[src/rtl/agc_gain_controller_if.sv]
// Sample stream bundle for the AGC gain controller: input and output valid/ready channels.
// No logic; a pure signal bundle.
// Modports: slave = controller side, master = sample source / sink side.
interface agc_gain_controller_if;
    logic        in_valid;
    logic        in_ready;
    logic [15:0] in_i;
    logic [15:0] in_q;
    logic        out_valid;
    logic        out_ready;
    logic [15:0] out_i;
    logic [15:0] out_q;

    modport slave (
        input  in_valid, in_i, in_q, out_ready,
        output in_ready, out_valid, out_i, out_q
    );

    modport master (
        output in_valid, in_i, in_q, out_ready,
        input  in_ready, out_valid, out_i, out_q
    );
endinterface

[src/rtl/agc_gain_controller.sv]
// AGC loop controller: scales Q8.8 samples by gain, estimates |z|, adapts gain toward target_R.
// Latency: out_valid rises 3 edges after input acceptance; 5-cycle minimum sample period.
// Backpressure: one sample in flight; out_ready=0 holds OUT indefinitely, in_ready=0 outside IDLE.
// Optional macro AGC_LOCK_DETECT_EN builds the lock counter; otherwise locked is tied to 0.
module agc_gain_controller #(
    parameter int          MU_SHIFT    = 4,
    parameter logic [15:0] GAIN_INIT   = 16'h0100,
    parameter logic [15:0] GAIN_MIN    = 16'h0010,
    parameter logic [15:0] GAIN_MAX    = 16'h4000,
    parameter logic [15:0] LOCK_THRESH = 16'h0010,
    parameter int          LOCK_COUNT  = 16
) (
    input  logic                      clk,
    input  logic                      rst,
    input  logic                      enable,
    input  logic [15:0]               target_R,
    agc_gain_controller_if.slave      ifc,
    output logic [15:0]               gain,
    output logic [15:0]               error,
    output logic                      locked
);

    typedef enum logic [2:0] {
        IDLE   = 3'd0,
        SCALE  = 3'd1,
        MAG    = 3'd2,
        UPDATE = 3'd3,
        OUT    = 3'd4
    } state_t;

    localparam int          CW       = $clog2(LOCK_COUNT + 1);
    localparam logic [CW-1:0] LOCK_MAX = CW'(LOCK_COUNT);

    state_t state, state_nxt;

    logic signed [15:0] samp_i, samp_q;
    logic [15:0]        out_i_r, out_q_r;
    logic [15:0]        mag_r;
    logic [15:0]        gain_r;
    logic [15:0]        error_r;

    // Q16.16 product -> Q8.8, saturating when bits [31:23] are not a pure sign extension.
    function automatic logic [15:0] sat_q(input logic signed [31:0] p);
        if ((p[31:23] == 9'h000) || (p[31:23] == 9'h1FF))
            return p[23:8];
        else if (p[31])
            return 16'h8000;
        else
            return 16'h7FFF;
    endfunction

    // Absolute value with the most negative code folded to the most positive.
    function automatic logic [15:0] abs16(input logic [15:0] v);
        if (v == 16'h8000)
            return 16'h7FFF;
        else if (v[15])
            return ~v + 16'd1;
        else
            return v;
    endfunction

    // Scaling: gain is always positive, so a signed multiply is exact.
    logic signed [31:0] prod_i, prod_q;
    assign prod_i = samp_i * $signed(gain_r);
    assign prod_q = samp_q * $signed(gain_r);

    // Alpha-max-beta-min magnitude of the registered scaled sample.
    logic [15:0] abs_i, abs_q, mag_max, mag_min, mag_nxt;
    logic [16:0] mag_sum;
    assign abs_i   = abs16(out_i_r);
    assign abs_q   = abs16(out_q_r);
    assign mag_max = (abs_i >= abs_q) ? abs_i : abs_q;
    assign mag_min = (abs_i >= abs_q) ? abs_q : abs_i;
    assign mag_sum = {1'b0, mag_max} + {2'b00, mag_min[15:1]};
    assign mag_nxt = (mag_sum > 17'h07FFF) ? 16'h7FFF : mag_sum[15:0];

    // Error R - |z| at 17 bits, saturated to 16.
    logic signed [16:0] err17;
    logic signed [15:0] err16;
    assign err17 = $signed({target_R[15], target_R}) - $signed({1'b0, mag_r});
    assign err16 = (err17 > 17'sh07FFF)  ? 16'sh7FFF :
                   (err17 < -17'sh08000) ? 16'sh8000 : err17[15:0];

    // Gain step and clamp at 17 bits; both operands are small enough that no wrap occurs.
    logic signed [15:0] step;
    logic signed [16:0] gain_sum;
    logic [15:0]        gain_nxt;
    assign step     = err16 >>> MU_SHIFT;
    assign gain_sum = $signed({1'b0, gain_r}) + $signed({step[15], step});
    assign gain_nxt = (gain_sum < $signed({1'b0, GAIN_MIN})) ? GAIN_MIN :
                      (gain_sum > $signed({1'b0, GAIN_MAX})) ? GAIN_MAX : gain_sum[15:0];

    // In-tolerance test for the lock detector, computed on the error being registered.
    logic [16:0] err_abs;
    logic        lock_hit;
    assign err_abs  = err16[15] ? 17'(-err17) : {1'b0, err16};
    assign lock_hit = enable && (err_abs <= {1'b0, LOCK_THRESH}) && (err16 == err17[15:0] || !err16[15]);

    // State register; reset drops any in-flight sample.
    always_ff @(posedge clk) begin
        if (rst) state <= IDLE;
        else     state <= state_nxt;
    end

    // Next-state and handshake outputs.
    always_comb begin
        state_nxt     = state;
        ifc.in_ready  = 1'b0;
        ifc.out_valid = 1'b0;
        case (state)
            IDLE: begin
                ifc.in_ready = !rst;
                if (ifc.in_valid) state_nxt = SCALE;
            end
            SCALE:  state_nxt = MAG;
            MAG:    state_nxt = UPDATE;
            UPDATE: state_nxt = OUT;
            OUT: begin
                ifc.out_valid = 1'b1;
                if (ifc.out_ready) state_nxt = IDLE;
            end
            default: state_nxt = IDLE;
        endcase
    end

    // Datapath registers, one pipeline step per FSM state.
    always_ff @(posedge clk) begin
        if (rst) begin
            samp_i  <= '0;
            samp_q  <= '0;
            out_i_r <= '0;
            out_q_r <= '0;
            mag_r   <= '0;
            error_r <= '0;
            gain_r  <= GAIN_INIT;
        end else begin
            case (state)
                IDLE: if (ifc.in_valid) begin
                    samp_i <= $signed(ifc.in_i);
                    samp_q <= $signed(ifc.in_q);
                end
                SCALE: begin
                    out_i_r <= sat_q(prod_i);
                    out_q_r <= sat_q(prod_q);
                end
                MAG: mag_r <= mag_nxt;
                UPDATE: begin
                    error_r <= err16;
                    if (enable) gain_r <= gain_nxt;
                end
                default: ;
            endcase
        end
    end

`ifdef AGC_LOCK_DETECT_EN
    logic [CW-1:0] lock_cnt;

    // Consecutive in-tolerance counter, evaluated only on UPDATE edges.
    always_ff @(posedge clk) begin
        if (rst) begin
            lock_cnt <= '0;
            locked   <= 1'b0;
        end else if (state == UPDATE) begin
            if (lock_hit) begin
                if (lock_cnt != LOCK_MAX) lock_cnt <= lock_cnt + 1'b1;
                locked <= (lock_cnt >= LOCK_MAX - 1'b1);
            end else begin
                lock_cnt <= '0;
                locked   <= 1'b0;
            end
        end
    end
`else
    logic unused_lock;
    assign unused_lock = ^{lock_hit, LOCK_MAX};
    assign locked      = 1'b0;
`endif

    assign ifc.out_i = out_i_r;
    assign ifc.out_q = out_q_r;
    assign gain      = gain_r;
    assign error     = error_r;

endmodule

[src/flat_wrapper.sv]
// flat-port wrapper written by rule: the top's interface ports become plain ports
module agc_gain_controller_flat 
#(
    parameter int          MU_SHIFT    = 4,
    parameter logic [15:0] GAIN_INIT   = 16'h0100,
    parameter logic [15:0] GAIN_MIN    = 16'h0010,
    parameter logic [15:0] GAIN_MAX    = 16'h4000,
    parameter logic [15:0] LOCK_THRESH = 16'h0010,
    parameter int          LOCK_COUNT  = 16
)
  (clk, rst, enable, target_R, gain, error, locked, ifc_in_valid, ifc_in_i, ifc_in_q, ifc_out_ready, ifc_in_ready, ifc_out_valid, ifc_out_i, ifc_out_q);
  agc_gain_controller_if ifc_i ();
  input  logic clk;
  input  logic rst;
  input  logic enable;
  input  logic [15:0] target_R;
  output logic [15:0] gain;
  output logic [15:0] error;
  output logic locked;
  input wire logic [$bits(ifc_i.in_valid)-1:0] ifc_in_valid;
  input wire logic [$bits(ifc_i.in_i)-1:0] ifc_in_i;
  input wire logic [$bits(ifc_i.in_q)-1:0] ifc_in_q;
  input wire logic [$bits(ifc_i.out_ready)-1:0] ifc_out_ready;
  output wire logic [$bits(ifc_i.in_ready)-1:0] ifc_in_ready;
  output wire logic [$bits(ifc_i.out_valid)-1:0] ifc_out_valid;
  output wire logic [$bits(ifc_i.out_i)-1:0] ifc_out_i;
  output wire logic [$bits(ifc_i.out_q)-1:0] ifc_out_q;
  assign ifc_i.in_valid = ifc_in_valid;
  assign ifc_i.in_i = ifc_in_i;
  assign ifc_i.in_q = ifc_in_q;
  assign ifc_i.out_ready = ifc_out_ready;
  assign ifc_in_ready = ifc_i.in_ready;
  assign ifc_out_valid = ifc_i.out_valid;
  assign ifc_out_i = ifc_i.out_i;
  assign ifc_out_q = ifc_i.out_q;
  agc_gain_controller #(.MU_SHIFT(MU_SHIFT), .GAIN_INIT(GAIN_INIT), .GAIN_MIN(GAIN_MIN), .GAIN_MAX(GAIN_MAX), .LOCK_THRESH(LOCK_THRESH), .LOCK_COUNT(LOCK_COUNT)) u_core (.clk(clk), .rst(rst), .enable(enable), .target_R(target_R), .ifc(ifc_i), .gain(gain), .error(error), .locked(locked));
endmodule
[config.mk]
export PLATFORM = asap7
export DESIGN_NAME = agc_gain_controller_flat
export DESIGN_NICKNAME = d
export VERILOG_FILES = /design/src/rtl/agc_gain_controller_if.sv /design/src/rtl/agc_gain_controller.sv /design/src/flat_wrapper.sv
export SDC_FILE = /design/constraint.sdc
export NUM_CORES = 2
export LEC_CHECK = 0
export BUFFER_PORTS_ARGS = -buffer_cell BUFx4_ASAP7_75t_R
export CORE_MARGIN = 2
export CORE_UTILIZATION = 49
export CORNER = BC
export CTS_BUF_LIST = BUFx4_ASAP7_75t_R
export DETAILED_ROUTE_END_ITERATION = 6
export PLACE_DENSITY = 0.68
export SLEW_MARGIN = 40
export SYNTH_ARGS = -nofsm -noshare
export SYNTH_HDL_FRONTEND = slang
export SYNTH_SLANG_ARGS = --single-unit
[constraint.sdc]
# times in ps, capacitances in fF
create_clock -name clk -period 1160 [get_ports clk]
set_input_delay 232 -clock clk [delete_from_list [all_inputs] [get_ports clk]]
set_output_delay 232 -clock clk [all_outputs]
set_load 2 [all_outputs]
==> impl_metrics.csv <==
group,metric,value,unit
run_status,status,"complete, no violations",
clock_tree,cts-root-buf,"BUFx4",
final_layout,final_util,0.5120,
synthesis,syn_inst,3793,
timing,fin_crit_sh,0.7580,
final_layout,layout_commonest_cell,"INVx1",
floorplanning,core-area,842.4,um2
critical_path,crit_path_start_kind,"flip-flop",
global_routing,grt_overflow_total,0,
timing,setup_violations,0,
hold_path,hold_depth,1,
final_layout,layout-drive-gt1-share,0.3123,
global_routing,grt_pass1_wl,14.54,mm
pwr,leakage,314.3,nW
routing,avgViaCountPerCell,7.263,
placement,portBuffers,117,
critical_path,r2r.worst_path.cells,27,
timing,setup_ws,280.7,ps
global_routing,grt.total_usage,0.1016,
floorplanning,die_w,33.27,um
critical_path,critPathBufInv,4,
routing,drc,0,
routing,dr_wl_m4,863,um
synthesis,synth.avg_cell_area,0.1106,um2
synthesis,yosysSeqAreaShare,0.07852,
placement,preCtsSetupSlack,268.1,ps
timing,final_hold_viol_count,0,
critical_path,critPathKind,"flip-flop to flip-flop",
timing,report.final.slew_viol_count,0,
routing,wl_m2,3.281,mm
clock_tree,tritoncts,"built",
critical_path,crit_slowest_cell,"DFFHQNx1",
routing,dr_wl_m3,4.954,mm
critical_path,max_stage_delay,101,ps
critical_path,crit_path_max_fanout,22,
timing,fmax,1.137,GHz
floorplanning,die-area,1107,um2
clock_tree,htreeDepth,4,
hold_path,hold_start,"u_core.mag_r[1]",
critical_path,worstPathArrival,931,ps
clock_tree,clk_pin_slew,20,ps
timing,relSlewSlack,0.3999,
critical_path,r2r_start,"u_core.gain[4]",
global_routing,grt_start_max_net_pins,79,
clock_tree,cts_hold_buffers,0,
routing,vias,29440,
pwr,ir_drop,0.001933,V
synthesis,synthFlopType,"DFFHQNx1",
hold_path,whs_endpoint,"u_core.mag_r[1]",
critical_path,reg2reg_slack,281,ps
final_layout,final_cell_mix,"845 x INVx1, 498 x NOR2x1, 457 x FAx1",
clock_tree,cts_setup_buffers,0,
placement,dp_hpwl,7.719,mm
synthesis,async_flop_share,0,
clock_tree,cts.sinks,113,
global_routing,busiest_layer,"M2",
pwr,power_density,3227,nW/um2
synthesis,synth_area,419.7,um2
timing,fin_skew,5.640,ps
global_routing,m2_usage,0.2291,
final_layout,diodes,0,
synthesis,ys_types,48,
clock_tree,cts_resized,0,
routing,routedWlPerCell,2.305,um
global_routing,globalRoutem3Util,0.2211,
critical_path,cp_top_family,"adder cells",
routing,firstDrtPassIters,6,
placement,place_area,426.6,um2
routing,dr.first_iter.drc_count,791,
pwr,totalPowerFinal,1.392,mW
final_layout,nets,4284,
placement,gp_congestion,0.6376,
clock_tree,cts_max_path_buffers,2,
hold_path,worstHoldPathType,"flip-flop to flip-flop",
global_routing,use_m4,0.02030,
routing,ant_nets,0,
clock_tree,cts_buffers,17,
critical_path,regToRegEndpoint,"u_core.ifc.out_i[10]",
timing,tightest_slew,192.0,ps
clock_tree,insertion_delay,63,ps
global_routing,grt_pass1_vias,27480,
critical_path,cp.required,1212,ps
floorplanning,pin_count,120,
critical_path,setup.worst_path.end_class,"flip-flop",
synthesis,ys_ff_latch,113,
timing,rsz0062_at_grt,"false",
timing,setup_tns,0,ps
timing,period_needed,879.3,ps
final_layout,postLayoutCellArea,431.3,um2
floorplanning,dieHeight,33.27,um
job,maxCapViolations,0,
floorplanning,rows,107,
synthesis,ys_warn_count,1,
floorplanning,start_util,0.4982,
final_layout,syn_to_final_growth,2.783,%
routing,totalWireLength,9.343,mm
==> kinds of logic (layout without fill, tap and decap cells) <==
logic type	after synthesis	count (layout)	synth area share
simple gates	1149	1149	0.2493
buf+inv	1069	1034	0.1285
fa+ha+maj	568	568	0.2570
compound gates	555	555	0.1573
xor+xnor	338	338	0.1292
flops	113	113	0.07852
other cells	1	28	0.0001042
==> metal layers <==
metal | vias up | share of wire
M7 | - | 0.0066
M6 | 10 | 0.00011
M5 | 10 | 0.019
M4 | 129 | 0.092
M3 | 1655 | 0.53
M2 | 16930 | 0.35
M1 | 10700 | -
==> stage by stage <==
stage	hold slack, ps	std cells
floorplan	40.69	3820
global placement	42.43	4004
detailed placement	44.17	4010
CTS	44.32	4040
global route	46.75	4053
finish	43.93	4053
==> power by group <==
part | internal, mW | leakage (nW) | total, mW | switching, mW
clock | 0.0438 | 2.05 | 0.111 | 0.0667
sequential | 0.174 | 18.5 | 0.232 | 0.0579
combinational | 0.514 | 294 | 1.05 | 0.535
==> worst max path at each step <==
stage	start	end	cells after the start
2_1_floorplan	target_R[0]	u_core.gain[5]	27
3_3_place_gp	target_R[0]	u_core.gain[8]	26
3_5_place_dp	u_core.gain[4]	u_core.ifc.out_i[12]	23
4_1_cts	u_core.gain[4]	u_core.ifc.out_i[10]	23
5_1_grt	u_core.gain[4]	u_core.ifc.out_i[10]	27
6_report	u_core.gain[4]	u_core.ifc.out_i[10]	27
==> sequential cells by signal, indices dropped and copies added (netlist names) <==
signal	cells
u_core.gain	15
u_core.ifc.out_i	16
u_core.mag_r	15
u_core.samp_i	16
u_core.ifc.out_q	16
u_core.state	3
u_core.error	16
u_core.samp_q	16
==> worst register-to-register path: cells and delay by family (launching register included) <==
family	cells	stage delay [ps]
and+or+nand+nor	8	215
xor gates and xnor gates	2	75
DFF	1	101
AOI/OAI and AO/OA	5	108
adders and majority gates	8	279
buffers and inverters	4	91
==> cells in the mapped netlist (11+ instances only) <==
master / count / area, um2
AND2x2: 111 / 9.710
AND3x1: 44 / 3.849
AND4x1: 34 / 3.470
AND5x1: 15 / 1.750
AO21x1: 138 / 12.07
AO221x1: 31 / 4.520
AO31x2: 13 / 3.033
AO32x1: 15 / 1.750
AOI211x1: 12 / 2.100
AOI21x1: 23 / 2.683
BUFx2: 202 / 14.73
BUFx3: 13 / 1.137
DFFHQNx1: 113 / 32.95
FAx1: 457 / 93.28
INVx1: 846 / 37.00
MAJx2: 111 / 14.57
NAND2x1: 128 / 11.20
NAND3x1: 17 / 2.726
NOR2x1: 498 / 43.57
OA211x2: 113 / 13.18
OA21x2: 104 / 10.61
OAI21x1: 34 / 3.966
OR2x2: 153 / 13.38
OR3x1: 98 / 8.573
OR4x1: 26 / 2.654
OR5x1: 11 / 1.283
XNOR2x2: 207 / 33.20
XOR2x2: 129 / 20.69
==> final cells by class <==
| type | count | area (um2) |
|---|---|---|
| inverter | 846 | 37.02 |
| sequential | 113 | 32.99 |
| clock buffer | 19 | 1.939 |
| tap | 268 | 7.815 |
| timing repair buffer | 158 | 16.72 |
| clock inverter | 11 | 0.8602 |
| multi-input combinational | 2610 | 332.8 |
| fill | 4631 | 411.1 |
| tie | 28 | 1.225 |
Power figures use the tool's default switching activity.
